Note: the PDK is modified. The flow below ran on ASAP7 with modified .lib files, in which the cells' delays, pin capacitances and power were randomly rescaled. The results are therefore not those of the original ASAP7. The other PDK files (.lef, .gds, wire RC) are unchanged.

### src/rtl/serial_arith_pkg.sv
// Shared definitions for the bit-serial arithmetic blocks (adder, and a future subtractor).
package serial_arith_pkg;

    localparam int unsigned WIDTH_MIN = 2;
    localparam int unsigned WIDTH_MAX = 32;

    typedef enum logic {
        IDLE = 1'b0,
        RUN  = 1'b1
    } state_e;

endpackage

### src/rtl/fa_bit_cell.sv
// Single-bit full adder shared across every bit position of a serial operation.
module fa_bit_cell (
    input  logic a,
    input  logic b,
    input  logic ci,
    output logic s,
    output logic co
);

    logic p;

    assign p  = a ^ b;
    assign s  = p ^ ci;
    assign co = (a & b) | (ci & p);

endmodule

### src/rtl/serial_adder.sv
// Bit-serial WIDTH-bit adder with carry-in: one full-adder cell, LSB first,
// registered sum/cout and a one-cycle done pulse after WIDTH+1 edges.
module serial_adder
    import serial_arith_pkg::*;
#(
    parameter int unsigned WIDTH = 8
) (
    input  logic             clk,
    input  logic             rst_n,
    input  logic             start,
    input  logic [WIDTH-1:0] x,
    input  logic [WIDTH-1:0] y,
    input  logic             cin,
    output logic             busy,
    output logic             done,
    output logic [WIDTH-1:0] sum,
    output logic             cout
);

    localparam int unsigned CNT_W = $clog2(WIDTH);
    localparam logic [CNT_W-1:0] LAST_BIT = CNT_W'(WIDTH - 1);

    if (WIDTH < WIDTH_MIN || WIDTH > WIDTH_MAX) begin : g_width_check
        $error("serial_adder: WIDTH out of supported range");
    end

    state_e           state;
    state_e           state_nxt;
    logic             load;
    logic             step;
    logic             finish;

    logic [WIDTH-1:0] x_sr;
    logic [WIDTH-1:0] y_sr;
    logic [WIDTH-1:0] acc;
    logic [WIDTH-1:0] acc_nxt;
    logic             carry;
    logic [CNT_W-1:0] cnt;

    logic             fa_s;
    logic             fa_co;

    logic [WIDTH-1:0] sum_q;
    logic             cout_q;
    logic             busy_q;
    logic             done_q;

    fa_bit_cell u_fa (
        .a  (x_sr[0]),
        .b  (y_sr[0]),
        .ci (carry),
        .s  (fa_s),
        .co (fa_co)
    );

    // Sum bits enter at the MSB so the last bit lands the word in place.
    assign acc_nxt = {fa_s, acc[WIDTH-1:1]};

    always_ff @(posedge clk or negedge rst_n) begin
        if (!rst_n) begin
            state <= IDLE;
        end else begin
            state <= state_nxt;
        end
    end

    always_comb begin
        state_nxt = state;
        load      = 1'b0;
        step      = 1'b0;
        finish    = 1'b0;
        unique case (state)
            IDLE: begin
                if (start) begin
                    load      = 1'b1;
                    state_nxt = RUN;
                end
            end
            RUN: begin
                step = 1'b1;
                if (cnt == LAST_BIT) begin
                    finish    = 1'b1;
                    state_nxt = IDLE;
                end
            end
            default: state_nxt = IDLE;
        endcase
    end

    // Operand shifters, carry flop and bit counter; counter parks on the last bit.
    always_ff @(posedge clk or negedge rst_n) begin
        if (!rst_n) begin
            x_sr  <= '0;
            y_sr  <= '0;
            acc   <= '0;
            carry <= 1'b0;
            cnt   <= '0;
        end else if (load) begin
            x_sr  <= x;
            y_sr  <= y;
            acc   <= '0;
            carry <= cin;
            cnt   <= '0;
        end else if (step) begin
            x_sr  <= x_sr >> 1;
            y_sr  <= y_sr >> 1;
            acc   <= acc_nxt;
            carry <= fa_co;
            if (!finish) begin
                cnt <= CNT_W'(cnt + 1'b1);
            end
        end
    end

    // Result registers only move on completion, so they hold through a following run.
    always_ff @(posedge clk or negedge rst_n) begin
        if (!rst_n) begin
            sum_q  <= '0;
            cout_q <= 1'b0;
            busy_q <= 1'b0;
            done_q <= 1'b0;
        end else begin
            busy_q <= (state_nxt == RUN);
            done_q <= finish;
            if (finish) begin
                sum_q  <= acc_nxt;
                cout_q <= fa_co;
            end
        end
    end

    assign busy = busy_q;
    assign done = done_q;
    assign sum  = sum_q;
    assign cout = cout_q;

endmodule

### config.mk
export PLATFORM = asap7
export DESIGN_NAME = serial_adder
export DESIGN_NICKNAME = d
export VERILOG_FILES = /design/src/rtl/serial_arith_pkg.sv /design/src/rtl/fa_bit_cell.sv /design/src/rtl/serial_adder.sv
export SDC_FILE = /design/constraint.sdc
export NUM_CORES = 1
export LEC_CHECK = 0
export BUFFER_PORTS_ARGS = -buffer_cell BUFx4_ASAP7_75t_R
export CAP_MARGIN = 0
export CORE_MARGIN = 1
export CORE_UTILIZATION = 30
export CORNER = WC
export CTS_CLUSTER_DIAMETER = 20
export DETAILED_ROUTE_END_ITERATION = 6
export PLACE_DENSITY_LB_ADDON = 0.12
export SYNTH_ARGS = -nofsm -noshare
export SYNTH_HDL_FRONTEND = slang
export SYNTH_SLANG_ARGS = --single-unit
export WC_NLDM_LIB_FILES = /design/modified/asap7sc7p5t_AO_RVT_SS_nldm_211120.lib /design/modified/asap7sc7p5t_INVBUF_RVT_SS_nldm_220122.lib /design/modified/asap7sc7p5t_OA_RVT_SS_nldm_211120.lib /design/modified/asap7sc7p5t_SIMPLE_RVT_SS_nldm_211120.lib /design/modified/asap7sc7p5t_SEQ_RVT_SS_nldm_220123.lib
### constraint.sdc
# times in ps, capacitances in fF
create_clock -name clk -period 900 [get_ports clk]
set_clock_uncertainty 10 [all_clocks]
set_input_delay 45 -clock clk [delete_from_list [all_inputs] [get_ports clk]]
set_output_delay 45 -clock clk [all_outputs]
set_load 2 [all_outputs]
### asap7_excerpts/config.mk
# Excerpt of asap7/config.mk
# The design's config.mk overrides what is set with ?=.
export DONT_USE_CELLS          = *x1p*_ASAP7* *xp*_ASAP7*
export DONT_USE_CELLS          += SDF* ICG*
export IO_PLACER_H             ?= M4
export IO_PLACER_V             ?= M5
export MIN_ROUTING_LAYER       ?= M2
export MIN_CLK_ROUTING_LAYER   ?= M4
export MAX_ROUTING_LAYER       ?= M7
### asap7_excerpts/tech.lef
# Excerpt of asap7/lef/asap7_tech_1x_201209.lef
LAYER M1
  TYPE ROUTING ;
  DIRECTION VERTICAL ;
  PITCH 0.036 ;
  WIDTH 0.018 ;
END M1
LAYER M2
  TYPE ROUTING ;
  DIRECTION HORIZONTAL ;
  WIDTH 0.018 ;
  PITCH 0.045 0.036 ;
END M2
LAYER M3
  TYPE ROUTING ;
  DIRECTION VERTICAL ;
  PITCH 0.036 ;
  WIDTH 0.018 ;
END M3
LAYER M4
  TYPE ROUTING ;
  DIRECTION HORIZONTAL ;
  PITCH 0.048 ;
  WIDTH 0.024 ;
END M4
LAYER M5
  TYPE ROUTING ;
  DIRECTION VERTICAL ;
  PITCH 0.048 ;
  WIDTH 0.024 ;
END M5
LAYER M6
  TYPE ROUTING ;
  DIRECTION HORIZONTAL ;
  PITCH 0.064 ;
  WIDTH 0.032 ;
END M6
LAYER M7
  TYPE ROUTING ;
  DIRECTION VERTICAL ;
  PITCH 0.064 ;
  WIDTH 0.032 ;
  TYPE ROUTING ;
  DIRECTION VERTICAL ;
END M7
# Excerpt of asap7/lef/asap7sc7p5t_28_R_1x_220121a.lef
SITE asap7sc7p5t
  CLASS CORE ;
  SIZE 0.054 BY 0.270 ;
END asap7sc7p5t
### asap7_excerpts/setRC.tcl
# Excerpt of asap7/setRC.tcl
# kohm/um and fF/um, for estimates until the routed wires are extracted.
set_layer_rc -layer M2 -resistance 4.62311E-02 -capacitance 1.84542E-01
set_layer_rc -layer M3 -resistance 3.63251E-02 -capacitance 1.53955E-01
set_layer_rc -layer M4 -resistance 2.03083E-02 -capacitance 1.89434E-01
set_layer_rc -layer M5 -resistance 1.93005E-02 -capacitance 1.71593E-01
set_layer_rc -layer M6 -resistance 1.18619E-02 -capacitance 1.76146E-01
set_layer_rc -layer M7 -resistance 1.25311E-02 -capacitance 1.47030E-01
set_wire_rc -signal -resistance 3.23151E-02 -capacitance 1.73323E-01
set_wire_rc -clock -resistance 5.13971E-02 -capacitance 1.44549E-01
### asap7_excerpts/modified/cells.lib
/* modified .lib (not the original values) */
/* Excerpt of the modified library that the flow read. Cells: for some kinds of gate, the type with
   the most total area after synthesis of the first run. Some cells of the worst setup path after
   layout of the first run are included. Delay tables are given for some arcs of that path, cut to
   the rows and columns near its slews and loads. Further tables are examples, with their first few
   index points only. Units and nominal conditions, the same in each file, are given once. Other
   cells, attributes and tables are omitted. */
/* /design/modified/asap7sc7p5t_AO_RVT_SS_nldm_211120.lib (modified) */
library (asap7sc7p5t_AO_RVT_SS_nldm_211120) {
  delay_model : table_lookup;
  capacitive_load_unit (1,ff);
  leakage_power_unit : "1pW";
  time_unit : "1ps";
  voltage_unit : "1V";
  input_threshold_pct_fall : 50;
  input_threshold_pct_rise : 50;
  nom_voltage : 0.63;
  output_threshold_pct_fall : 50;
  output_threshold_pct_rise : 50;
  slew_lower_threshold_pct_fall : 10;
  slew_lower_threshold_pct_rise : 10;
  slew_upper_threshold_pct_fall : 90;
  slew_upper_threshold_pct_rise : 90;
  lu_table_template (delay_template_7x7_x1) {
    variable_1 : input_net_transition;
    variable_2 : total_output_net_capacitance;
  }
  power_lut_template (power_template_7x7_x1) {
    variable_1 : input_transition_time;
    variable_2 : total_output_net_capacitance;
  }
  cell (AOI21x1_ASAP7_75t_R) {
    area : 0.11664;
    leakage_power () {
      value : 850.122;
    }
    pin (Y) {
      direction : output;
      function : "(!A1 * !B) + (!A2 * !B)";
      timing () {
        related_pin : "A1";
        timing_sense : negative_unate;
        timing_type : combinational;
        cell_rise (delay_template_7x7_x1) {
          index_1 ("5, 10, 20");
          index_2 ("0.36, 0.72");
          values ( \
            "17.4645, 21.0289", \
            "19.1884, 22.7788", \
            "22.4509, 26.2166" \
          );
        }
      }
      internal_power () {
        related_pin : "B";
        when : "(!A1 * !A2)";
        rise_power (power_template_7x7_x1) {
          index_1 ("5, 10");
          index_2 ("0.36, 0.72");
          values ( \
            "0.226737, 0.229513", \
            "0.222829, 0.224302" \
          );
        }
      }
    }
    pin (A1) {
      direction : input;
      capacitance : 1.05004;
    }
    pin (A2) {
      direction : input;
      capacitance : 0.903059;
    }
    pin (B) {
      direction : input;
      capacitance : 1.08768;
    }
  }
}
/* /design/modified/asap7sc7p5t_INVBUF_RVT_SS_nldm_220122.lib (modified) */
library (asap7sc7p5t_INVBUF_RVT_SS_nldm_211120) {
  lu_table_template (delay_template_7x7_x1) {
    variable_1 : input_net_transition;
    variable_2 : total_output_net_capacitance;
  }
  cell (BUFx2_ASAP7_75t_R) {
    area : 0.0729;
    leakage_power () {
      value : 1527.58;
    }
    pin (Y) {
      direction : output;
      function : "A";
    }
    pin (A) {
      direction : input;
      capacitance : 0.602735;
    }
  }
  cell (BUFx4_ASAP7_75t_R) {
    area : 0.10206;
    pin (Y) {
      direction : output;
      function : "A";
      timing () {
        related_pin : "A";
        timing_sense : positive_unate;
        timing_type : combinational;
        cell_rise (delay_template_7x7_x1) {
          index_1 ("160, 320");
          index_2 ("2.88, 5.76");
          values ( \
            "108.104, 117.119", \
            "143.267, 153.235" \
          );
        }
      }
    }
    pin (A) {
      direction : input;
      capacitance : 0.608548;
    }
  }
  cell (INVx1_ASAP7_75t_R) {
    area : 0.04374;
    leakage_power () {
      value : 629.371;
    }
    pin (Y) {
      direction : output;
      function : "!A";
    }
    pin (A) {
      direction : input;
      capacitance : 0.572978;
    }
  }
  cell (INVx2_ASAP7_75t_R) {
    area : 0.05832;
    pin (Y) {
      direction : output;
      function : "!A";
      timing () {
        related_pin : "A";
        timing_sense : negative_unate;
        timing_type : combinational;
        cell_rise (delay_template_7x7_x1) {
          index_1 ("40, 80, 160");
          index_2 ("23.04, 46.08, 92.16");
          values ( \
            "95.9685, 173.202, 328.468", \
            "111.963, 188.955, 343.336", \
            "144.286, 221.029, 375.139" \
          );
        }
      }
    }
    pin (A) {
      direction : input;
      capacitance : 1.09827;
    }
  }
}
/* /design/modified/asap7sc7p5t_OA_RVT_SS_nldm_211120.lib (modified) */
library (asap7sc7p5t_OA_RVT_SS_nldm_211120) {
  lu_table_template (delay_template_7x7_x1) {
    variable_1 : input_net_transition;
    variable_2 : total_output_net_capacitance;
  }
  power_lut_template (power_template_7x7_x1) {
    variable_1 : input_transition_time;
    variable_2 : total_output_net_capacitance;
  }
  cell (OA211x2_ASAP7_75t_R) {
    area : 0.11664;
    leakage_power () {
      value : 1324.38;
    }
    pin (Y) {
      direction : output;
      function : "(A1 * B * C) + (A2 * B * C)";
      timing () {
        related_pin : "A1";
        timing_sense : positive_unate;
        timing_type : combinational;
        cell_rise (delay_template_7x7_x1) {
          index_1 ("5, 10");
          index_2 ("1.44, 2.88");
          values ( \
            "35.9422, 42.1405", \
            "37.2603, 43.4434" \
          );
        }
      }
      internal_power () {
        related_pin : "C";
        when : "(!A1 * A2 * B)";
        rise_power (power_template_7x7_x1) {
          index_1 ("5, 10");
          index_2 ("1.44, 2.88, 5.76");
          values ( \
            "0.115363, 0.118386, 0.122685", \
            "0.114821, 0.117853, 0.122191" \
          );
        }
      }
    }
    pin (A1) {
      direction : input;
      capacitance : 0.457043;
    }
    pin (A2) {
      direction : input;
      capacitance : 0.486217;
    }
    pin (B) {
      direction : input;
      capacitance : 0.368591;
    }
    pin (C) {
      direction : input;
      capacitance : 0.378908;
    }
  }
}
/* /design/modified/asap7sc7p5t_SIMPLE_RVT_SS_nldm_211120.lib (modified) */
library (asap7sc7p5t_SIMPLE_RVT_SS_nldm_211120) {
  lu_table_template (delay_template_7x7_x1) {
    variable_1 : input_net_transition;
    variable_2 : total_output_net_capacitance;
  }
  cell (AND2x2_ASAP7_75t_R) {
    area : 0.08748;
    leakage_power () {
      value : 1535.75;
    }
    pin (Y) {
      direction : output;
      function : "(A * B)";
      timing () {
        related_pin : "A";
        timing_sense : positive_unate;
        timing_type : combinational;
        cell_rise (delay_template_7x7_x1) {
          index_1 ("5, 10");
          index_2 ("1.44, 2.88");
          values ( \
            "29.1815, 35.0328", \
            "30.6521, 36.5004" \
          );
        }
      }
    }
    pin (A) {
      direction : input;
      capacitance : 0.635444;
    }
    pin (B) {
      direction : input;
      capacitance : 0.696351;
    }
  }
  cell (FAx1_ASAP7_75t_R) {
    area : 0.20412;
    leakage_power () {
      value : 1379.55;
    }
    pin (CON) {
      direction : output;
      function : "(!A * !B) + (!A * !CI) + (!B * !CI)";
      timing () {
        related_pin : "A";
        timing_sense : negative_unate;
        timing_type : combinational;
        cell_rise (delay_template_7x7_x1) {
          index_1 ("5, 10");
          index_2 ("0.72, 1.44");
          values ( \
            "49.0507, 64.7425", \
            "51.916, 67.6558" \
          );
        }
      }
    }
    pin (SN) {
      direction : output;
      function : "(A * B * !CI) + (A * !B * CI) + (!A * B * CI) + (!A * !B * !CI)";
    }
    pin (A) {
      direction : input;
      capacitance : 1.79912;
    }
    pin (B) {
      direction : input;
      capacitance : 1.96855;
    }
    pin (CI) {
      direction : input;
      capacitance : 1.49383;
    }
  }
  cell (NAND2x1_ASAP7_75t_R) {
    area : 0.08748;
    leakage_power () {
      value : 754.726;
    }
    pin (Y) {
      direction : output;
      function : "(!A) + (!B)";
      timing () {
        related_pin : "A";
        timing_sense : negative_unate;
        timing_type : combinational;
        cell_rise (delay_template_7x7_x1) {
          index_1 ("5, 10");
          index_2 ("0.72, 1.44");
          values ( \
            "16.6058, 21.8713", \
            "18.4298, 23.7405" \
          );
        }
      }
    }
    pin (A) {
      direction : input;
      capacitance : 1.20237;
    }
    pin (B) {
      direction : input;
      capacitance : 1.20178;
    }
  }
  cell (NOR2x1_ASAP7_75t_R) {
    area : 0.08748;
    leakage_power () {
      value : 608.639;
    }
    pin (Y) {
      direction : output;
      function : "(!A * !B)";
      timing () {
        related_pin : "A";
        timing_sense : negative_unate;
        timing_type : combinational;
        cell_rise (delay_template_7x7_x1) {
          index_1 ("5, 10, 20");
          index_2 ("0.72, 1.44");
          values ( \
            "11.9924, 15.9915", \
            "13.396, 17.4248", \
            "15.8259, 19.8847" \
          );
        }
      }
    }
    pin (A) {
      direction : input;
      capacitance : 1.30688;
    }
    pin (B) {
      direction : input;
      capacitance : 1.32836;
    }
  }
  cell (OR3x1_ASAP7_75t_R) {
    area : 0.08748;
    leakage_power () {
      value : 877.27;
    }
    pin (Y) {
      direction : output;
      function : "(A) + (B) + (C)";
      timing () {
        related_pin : "A";
        timing_sense : positive_unate;
        timing_type : combinational;
        cell_rise (delay_template_7x7_x1) {
          index_1 ("5, 10, 20");
          index_2 ("0.72, 1.44, 2.88");
          values ( \
            "20.2133, 25.3341, 35.1465", \
            "22.0458, 27.1917, 37.0504", \
            "25.7002, 30.8189, 40.5655" \
          );
        }
      }
    }
    pin (A) {
      direction : input;
      capacitance : 0.631556;
    }
    pin (B) {
      direction : input;
      capacitance : 0.587538;
    }
    pin (C) {
      direction : input;
      capacitance : 0.588138;
    }
  }
  cell (TIEHIx1_ASAP7_75t_R) {
    area : 0.04374;
    leakage_power () {
      value : 1.04952;
    }
    pin (H) {
      direction : output;
      function : "1";
    }
  }
}
/* /design/modified/asap7sc7p5t_SEQ_RVT_SS_nldm_220123.lib (modified) */
library (asap7sc7p5t_SEQ_RVT_SS_nldm_220123) {
  lu_table_template (delay_template_7x7) {
    variable_1 : input_net_transition;
    variable_2 : total_output_net_capacitance;
  }
  power_lut_template (passive_power_template_7x1) {
    variable_1 : input_transition_time;
  }
  cell (DFFASRHQNx1_ASAP7_75t_R) {
    area : 0.37908;
    leakage_power () {
      value : 2282.5;
    }
    pin (QN) {
      direction : output;
      function : "IQN";
      timing () {
        related_pin : "CLK";
        timing_sense : non_unate;
        timing_type : rising_edge;
        cell_fall (delay_template_7x7) {
          index_1 ("40, 80, 160");
          index_2 ("2.88, 5.76, 11.52");
          values ( \
            "182.665, 214.898, 266.264", \
            "200.018, 232.285, 283.658", \
            "224.604, 256.876, 308.28" \
          );
        }
      }
    }
    pin (CLK) {
      direction : input;
      capacitance : 0.655313;
      internal_power () {
        when : "(!D * !RESETN * !SETN * !QN)";
        rise_power (passive_power_template_7x1) {
          index_1 ("5, 10, 20");
          values ( \
            "0.137974, 0.136952, 0.135334" \
          );
        }
      }
    }
    pin (D) {
      direction : input;
      capacitance : 0.796995;
    }
    pin (RESETN) {
      direction : input;
      capacitance : 1.06308;
    }
    pin (SETN) {
      direction : input;
      capacitance : 1.54988;
    }
    ff (IQN,IQNN) {
      clear : "!SETN";
      clocked_on : "CLK";
      next_state : "!D";
      preset : "!RESETN";
    }
  }
}
The following results are with the modified .lib, not the original.
# --- Word-level counts from Yosys, hierarchy flattened ---
# Cells that the tools add are included.
totals:
  register_bits: 39
  out_inout_bits: 11
  wordCells: 38
  inputBits: 20
classes:
  n_reduce_logical: 2
  n_addsub: 1
  bitwise: 6
  n_eq_ne: 2
  muxes: 18
ops:
  columns: ["cell", "count"]
  rows:
  - ["8-bit 2-to-1 mux", 6]
  - ["3-bit 2-to-1 mux", 3]
  - ["1-bit 2-to-1 mux", 8]
  - ["3-bit by 1-bit adder with 3-bit output (second input constant)", 1]
  - ["3-bit == test (second input constant)", 1]
  - ["1-bit AND", 2]
  - ["2-bit inequality test (second input constant)", 1]
  - ["1-bit case mux with 2 select lines", 1]
  - ["2-bit AND reduction", 1]
  - ["2-bit nonzero test", 1]
  - ["1-bit XOR", 2]
  - ["1-bit inverter", 1]
  - ["1-bit bitwise OR", 1]

# --- Logic depth before layout (Yosys ltp) ---
# Gate-level depths: netlist of the first run.
logic_depth:
  word_depth: 6
  depth_mapped: 5
  depth_no_buf: 3

# --- By module ---
# Synthesis of the first run repeated with hierarchy kept, for this count alone.
unflattened:
  cells_unflattened: 169
  area_unflattened_um2: 26.944
by_module_without_submodules:
  columns: ["mod", "cells_per_inst", "seq_area_each_um2", "n_inst", "area_each_um2"]
  rows:
  - ["serial_adder", 166, 14.405, 1, 26.623]
  - ["fa_bit_cell", 3, 0.000, 1, 0.321]

# --- Worst setup path before layout of the first run ---
# Ideal clock, no wire load.
synth_timing:
  path_type: "reg-to-reg"
  startpoint: "register y_sr[0]"
  endpoint: "register sum_q[7] (netlist: sum[7])"
  path_slack_ps: 429.7
  required_ps: 820.3
  n_path_buf: 0
  setup_ps: 69.7
  synth_period_minus_slack_ps: 470.3
  stages_incl_launch_ff: 4
  t_arrival_ps: 390.6
  path_cell_list: "DFFASRHQNx1 > INVx1 > FAx1 > AOI21x1"
synth_between:
  elab_chain_len: 2
synth_rtl:
  columns: ["element", "line_no", "text"]
  rows:
  - ["start, declared", "serial_adder.sv:34", "logic [WIDTH-1:0] y_sr;"]
  - ["start signal, assigned", "serial_adder.sv:100", "y_sr <= y;"]
  - ["start signal, assigned", "serial_adder.sv:106", "y_sr <= y_sr >> 1;"]
  - ["1-bit XOR", "fa_bit_cell.sv:12", "assign p = a ^ b;"]
  - ["1-bit XOR", "fa_bit_cell.sv:13", "assign s = p ^ ci;"]
  - ["end signal, assigned", "serial_adder.sv:126", "sum_q <= acc_nxt;"]
  - ["end, declared", "serial_adder.sv:43", "logic [WIDTH-1:0] sum_q;"]
# Every way passes these cells.
# A chain may end at the register's enable or synchronous reset.

# --- Final worst setup path of the first run ---
layout_timing:
  startpoint: "register busy_q (netlist: busy)"
  endpoint: "output port busy"
layout_lines:
  columns: ["element", "line_no", "text"]
  rows:
  - ["start, declared", "serial_adder.sv:45", "logic busy_q;"]
  - ["start signal, assigned", "serial_adder.sv:123", "busy_q <= (state_nxt == RUN);"]
  - ["end, declared", "serial_adder.sv:14", "output logic busy,"]
# No word-level cell between the ends.

# --- The excerpt's cells in the synthesized netlist of the first run ---
synth_cell_usage:
  columns: ["lib_cell", "count", "total_area_um2"]
  rows:
  - ["DFFASRHQNx1", 38, 14.405]
  - ["AOI21x1", 24, 2.799]
  - ["OA211x2", 16, 1.866]
  - ["NAND2x1", 17, 1.487]
  - ["AND2x2", 9, 0.787]
  - ["OR3x1", 8, 0.700]
  - ["INVx1", 15, 0.656]
  - ["BUFx2", 5, 0.364]
  - ["FAx1", 1, 0.204]
  - ["INVx2", 3, 0.175]
  - ["NOR2x1", 1, 0.087]
  - ["TIEHIx1", 1, 0.044]
  - ["other types (11)", 25, 2.843]
  - ["total", 163, 26.419]

# --- Slew, load and delay along the final worst setup path of the first run ---
# Extracted parasitics: loads include the wires, and delays are computed at the effective capacitance, not at the whole load.
layout_launch:
  path_type: "reg-to-output"
  launch_clk_at_ps: 128.5
layout_arcs:
  columns: ["lib_cell", "arc", "edge_in_out", "wire_delay_in_ps", "input_slew_ps", "fanout", "load_fF", "cell_delay_ps", "out_arrival_ps"]
  rows:
  - ["DFFASRHQNx1", "CLK->QN", "rise->fall", 0.0, 102.4, 6, 4.07, 220.2, 348.7]
  - ["INVx2", "A->Y", "fall->rise", 0.2, 115.6, 25, 25.70, 132.9, 481.8]
  - ["BUFx4", "A->Y", "rise->rise", 2.6, 214.7, 1, 2.11, 117.6, 602.0]
layout_capture:
  t_arrival_ps: 602.1
  required_ps: 845.0
  path_slack_ps: 242.9

The following results are with the modified .lib, not the original.
==> results of run 1 <==
-- final cells by class --
class | instances | area [um2]
timing repair buffer | 70 | 6.08
clock inverter | 2 | 0.175
fill | 451 | 50.2
tap | 68 | 1.98
sequential | 38 | 14.4
clock buffer | 5 | 0.365
multi-input combinational | 94 | 10.0
tie | 38 | 1.66
inverter | 18 | 0.831
-- critical path, stage by stage (launching register included) --
cell and delay, ps:
DFFASRHQNx1 220, INVx2 133, BUFx4 118
-- synthesized netlist by cell type, drive strengths merged --
cell type / count
AOI21: 24
AO22: 1
NAND2: 17
INV: 18
NOR2: 1
OAI21: 9
DFFASRHQN: 38
OR2: 1
AO21: 1
OA21: 3
AND3: 1
BUF: 12
OA211: 16
TIEHI: 1
AND2: 9
OR3: 8
OR4: 1
FA: 1
AO31: 1
-- metrics by stage --
| stage | instances | hold WS, ps | area [um2] | power (mW) |
|---|---|---|---|---|
| 6_report | 333 | 8.49 | 35.5 | 0.162 |
| 5_1_grt | 333 | 0.916 | 35.5 | 0.171 |
| 4_1_cts | 333 | 5.41 | 35.5 | 0.164 |
| 3_5_place_dp | 288 | 68.5 | 32.1 | 0.141 |
| 3_3_place_gp | 288 | 68.1 | 32.1 | 0.141 |
| 2_1_floorplan | 200 | -9.35 | 28.0 | 0.126 |
-- per-layer routing --
| layer | vias to the layer above | part of all wire [%] | GRT usage (%) |
|---|---|---|---|
| M7 | - | 0 | 0 |
| M6 | 0 | 0 | 0 |
| M5 | 0 | 2.4 | 1.23 |
| M4 | 17 | 7.5 | 2.36 |
| M3 | 70 | 49 | 8.92 |
| M2 | 996 | 41 | 10.1 |
| M1 | 704 | - | - |
-- flip-flops by register name, summed over array words and instances (netlist names) --
name,count
acc,7
busy,1
carry,1
cnt,3
cout,1
done,1
sum,8
x_sr,8
y_sr,8
-- path summary, 6_finish.rpt --
kind | cells past startpoint | to | slack [ps]
setup / recovery | 2 | busy | 243
hold / removal | 4 | y_sr[3] | 8
setup reg to reg | 3 | carry | 334
hold reg to reg | 1 | y_sr[1] | 111
max in group asynchronous | 5 | cnt[1] | 755
min in group asynchronous | 5 | acc[1] | 27
-- kinds of logic after synthesis --
logic type      Yosys count
fa+ha+maj                 1
other cells               1
flops                    38
compound gates           55
simple gates             38
buf+inv                  30
-- power by group --
group          switching [mW]  internal (mW)
clock network          0.0172        0.00388
registers              0.0161         0.0444
logic                  0.0441         0.0363
total                  0.0774         0.0846
==> impl_metrics.tcl, run 1 <==
set metrics [dict create \
    status "finished clean" \
    rows 34 \
    synth-xor-area-share_pct 0 \
    clock_latency_ps 129 \
    hold_class "input port to register" \
    hold_viol_final 0 \
    period_share_pct 73.0 \
    firstDrtPassIters 3 \
    post_drt_wl_per_cell_um 1.35 \
    power.density_nw_per_um2 4570 \
    yosys_warnings 1 \
    drc 0 \
    grt_max_degree 39 \
    cts_buffer_depth 2 \
    fin_nets 286 \
    fin_ws_ps 243 \
    ys_seq_area_share_pct 54.5 \
    postCtsSetupBuffers 0 \
    worstSetupEndpointType "output pin" \
    die_width_um 11.4 \
    ctsHoldBuffers 38 \
    grt.total_usage_pct 4.60 \
    drive_gt1_share_pct 41.5 \
    netlist_area_um2 26.4 \
    synth_compound_area_share_pct 24.5 \
    place.gp.congestion 0.501 \
    io_pins 31 \
    wl_m2_um 185 \
    wl_m4_um 34 \
    wirelength_um 451 \
    post-route-min-period_ps 657 \
    die_area_um2 130 \
    grt_pass1_vias 1647 \
    synth_adder_area_share_pct 0.773 \
    final_common_cell "BUFx2" \
    grt_overflow_total 0 \
    dp_slack_ps 353 \
    yosysTopAreaCell "DFFASRHQNx1" \
    worst-path-max-fanout 25 \
    cts.clk_slew.worst_paths_ps 102 \
    core_area_um2 85.8 \
    power.leakage_nw 203 \
    yosys.area.top_type_share_pct 54.5 \
    vias 1787 \
    synth_comb_area_leader "compound AO/OA/AOI/OAI gates" \
    fmaxAchievable_ghz 1.52 \
    hp-start "y[3]" \
    syn_avg_cell_area_um2 0.162 \
    antenna_cells 0 \
    cts-root-buf "BUFx2" \
    synthToLayoutAreaGrowth_pct 34.4 \
    cts.sinks 38 \
    rsz0062_at_grt "no" \
    finalMaxSlewViolations 0 \
    cts_tree "built" \
    hpwl_um 301 \
    cts_max_level 2 \
    start_util_pct 30.8 \
    worstSetupStartpoint "busy" \
    irDropWorstVdd_mv 1.05 \
    maxCapViolCount 0 \
    crit_type "register to output pin" \
    die_y_um 11.4 \
    io_buffers 30 \
    antenna_left 0 \
    layout.cells.most_common_list "BUFx2, DFFASRHQNx1, TIEHIx1" \
    regToRegStartpoint "busy" \
    drtIter0Drc 50 \
    synth.distinct_cells 23 \
    tns_ps 0 \
    synthCells 163 \
    m3WireLength_um 219 \
    cts_buffers 5 \
    synth_area_leaders "DFFASRHQNx1, AOI21x1, OA211x2" \
    arrival_ps 602 \
    tightest_slew_ps 221 \
    slew_headroom_pct 31.1 \
    synth-simple-area-share_pct 12.6 \
    cp.required_ps 845 \
    vias_per_cell 5.37 \
    setup_viol 0 \
    synth_seq_cells 38 \
    cp-start-kind "register" \
    grt_pass1_wl_um 751 \
    fin_util_pct 41.4 \
]
Power figures use the tool's default switching activity.
==> run 2, diff against run 1 <==
==> constraint.sdc (replaced) <==
# times in ps, capacitances in fF
create_clock -name clk -period 660 [get_ports clk]
set_clock_uncertainty 10 [all_clocks]
set_input_delay 33 -clock clk [delete_from_list [all_inputs] [get_ports clk]]
set_output_delay 33 -clock clk [all_outputs]
set_load 2 [all_outputs]
The following results are with the modified .lib, not the original.
==> run 2 against run 1 <==
Global-route usage grew 0.12 points. Largest power group unchanged. Register-to-register slack lost 280 ps. Sequential power grew 37%. Design area grew 2.6%. Critical path type is now register to register. Hold slack gained 8.7 ps. Setup slack lost 190 ps. Die area is the same. Clock power grew 52%. Via count grew 3.5%. Sequential share of layout area shrank 1.0 points.
==> impl_metrics.tcl, run 2 (synthesized netlist as in run 1, its figures left out) <==
set metrics [dict create \
    worst-path-max-fanout 25 \
    setup_viol 0 \
    worstSetupStartpoint "busy" \
    critPathMaxStageDelay_ps 223 \
    grt.total_usage_pct 4.72 \
    post_drt_wl_per_cell_um 1.34 \
    wl_m2_um 182 \
    power.leakage_nw 219 \
    layout.cells.most_common_list "BUFx2, DFFASRHQNx1, TIEHIx1" \
    reg2reg_depth 4 \
    grt_pass1_wl_um 782 \
    firstDrtPassIters 2 \
    fin_nets 296 \
    critical_path.most_common_cell "BUFx2" \
    cp-start-kind "register" \
    drtIter0Drc 52 \
    cts_tree "built" \
    slew_headroom_pct 29.9 \
    path_cells "BUFx2 -> OA211x2 -> BUFx2 -> AOI21x1" \
    r2r_end "y_sr[6]" \
    wl_m4_um 37 \
    cts_buffers 5 \
    worstSetupEndpointType "register" \
    cp_slowest_cell "DFFASRHQNx1" \
    grt_max_degree 39 \
    multiInputGateArea_um2 10.0 \
    postCtsSetupBuffers 0 \
    drive_gt1_share_pct 43.8 \
    tightest_slew_ps 224 \
    die_y_um 11.4 \
    critPathTopFamily "flip-flops" \
    nFillCells 473 \
    maxCapViolCount 0 \
    clock_latency_ps 127 \
    io_buffers 30 \
    final_cells 344 \
    dp_cells 287 \
    tns_ps 0 \
    cts.clk_slew.worst_paths_ps 98 \
    crit_cells 4 \
    cts.sinks 38 \
    cp.required_ps 731 \
    die_area_um2 130 \
    fmaxAchievable_ghz 1.65 \
    hold_viol_final 0 \
    hpwl_um 294 \
    hold_class "input port to register" \
    power_uw 228 \
    rrSetupSlack_ps 53 \
    crit_type "register to register" \
    antenna_cells 0 \
    cts_max_level 2 \
    ff_latch_area_um2 14.4 \
    top_layer "M5" \
    status "finished clean" \
    rows 34 \
    core_area_um2 85.8 \
    power.density_nw_per_um2 6270 \
    place.gp.congestion 0.501 \
    antenna_left 0 \
    grt_pass1_vias 1781 \
    grt_overflow_total 0 \
    synthToLayoutAreaGrowth_pct 37.9 \
    drc 0 \
    regToRegStartpoint "busy" \
    holdPathStages 3 \
    io_pins 31 \
    period_share_pct 92.0 \
    start_util_pct 30.8 \
    cts_buffer_depth 2 \
    post-route-min-period_ps 607 \
    irDropWorstVdd_mv 1.63 \
    holdWs_ps 17.1 \
    cts-root-buf "BUFx2" \
    arrival_ps 678 \
    final_common_cell "BUFx2" \
    wirelength_um 461 \
    finalMaxSlewViolations 0 \
    cp.buffers_inverters 2 \
    m3WireLength_um 226 \
    die_width_um 11.4 \
    endpoint "y_sr[6]" \
    rsz0062_at_grt "no" \
    vias 1849 \
    vias_per_cell 5.38 \
]
## run 2: metal layers
layer  vias to the layer above  global-route usage (%)
M7                           -                       0
M6                           0                       0
M5                           0                    1.36
M4                          18                    2.20
M3                          77                    9.33
M2                        1029                    10.2
M1                         725                       -
## run 2: repair_timing
action                     in CTS  in global routing
hold endpoints to repair       63                  0
setup endpoints to repair       0                  1
hold buffers                   49                  0
## run 2: cell type report
class | count | share of cell area (%)
inverter | 18 | 2.32
clock inverter | 1 | 0.240
sequential | 38 | 39.5
tap | 68 | 5.44
timing repair buffer | 80 | 18.7
multi-input combinational | 94 | 27.5
tie | 38 | 4.56
clock buffer | 7 | 1.72
## run 2: per-stage QoR
stage	setup WS, ps	area (um2)	util, %
3_5_place_dp	118	32.0	37.4
3_3_place_gp	124	32.0	37.4
2_1_floorplan	190	28.0	-
5_1_grt	28.7	36.4	42.5
6_report	52.8	36.4	42.5
4_1_cts	13.5	36.4	42.5
## run 2: worst min path at each step
stage	start	end	slack (ps)
3_5_place_dp	rst_n	sum[1]	79
5_1_grt	start	busy	12
2_1_floorplan	rst_n	acc[1]	-21
4_1_cts	start	busy	13
6_report	start	busy	17
3_3_place_gp	rst_n	sum[1]	79
## run 2: power by group
part / switching [mW] / internal (mW)
registers: 0.0225 / 0.0605
logic: 0.0614 / 0.0518
clock network: 0.0232 / 0.00885
total: 0.107 / 0.121
## run 2: worst reg2reg max path: stages (launching register included)
cell         delay, ps
DFFASRHQNx1        223
BUFx2              149
OA211x2            104
BUFx2               46
AOI21x1             29
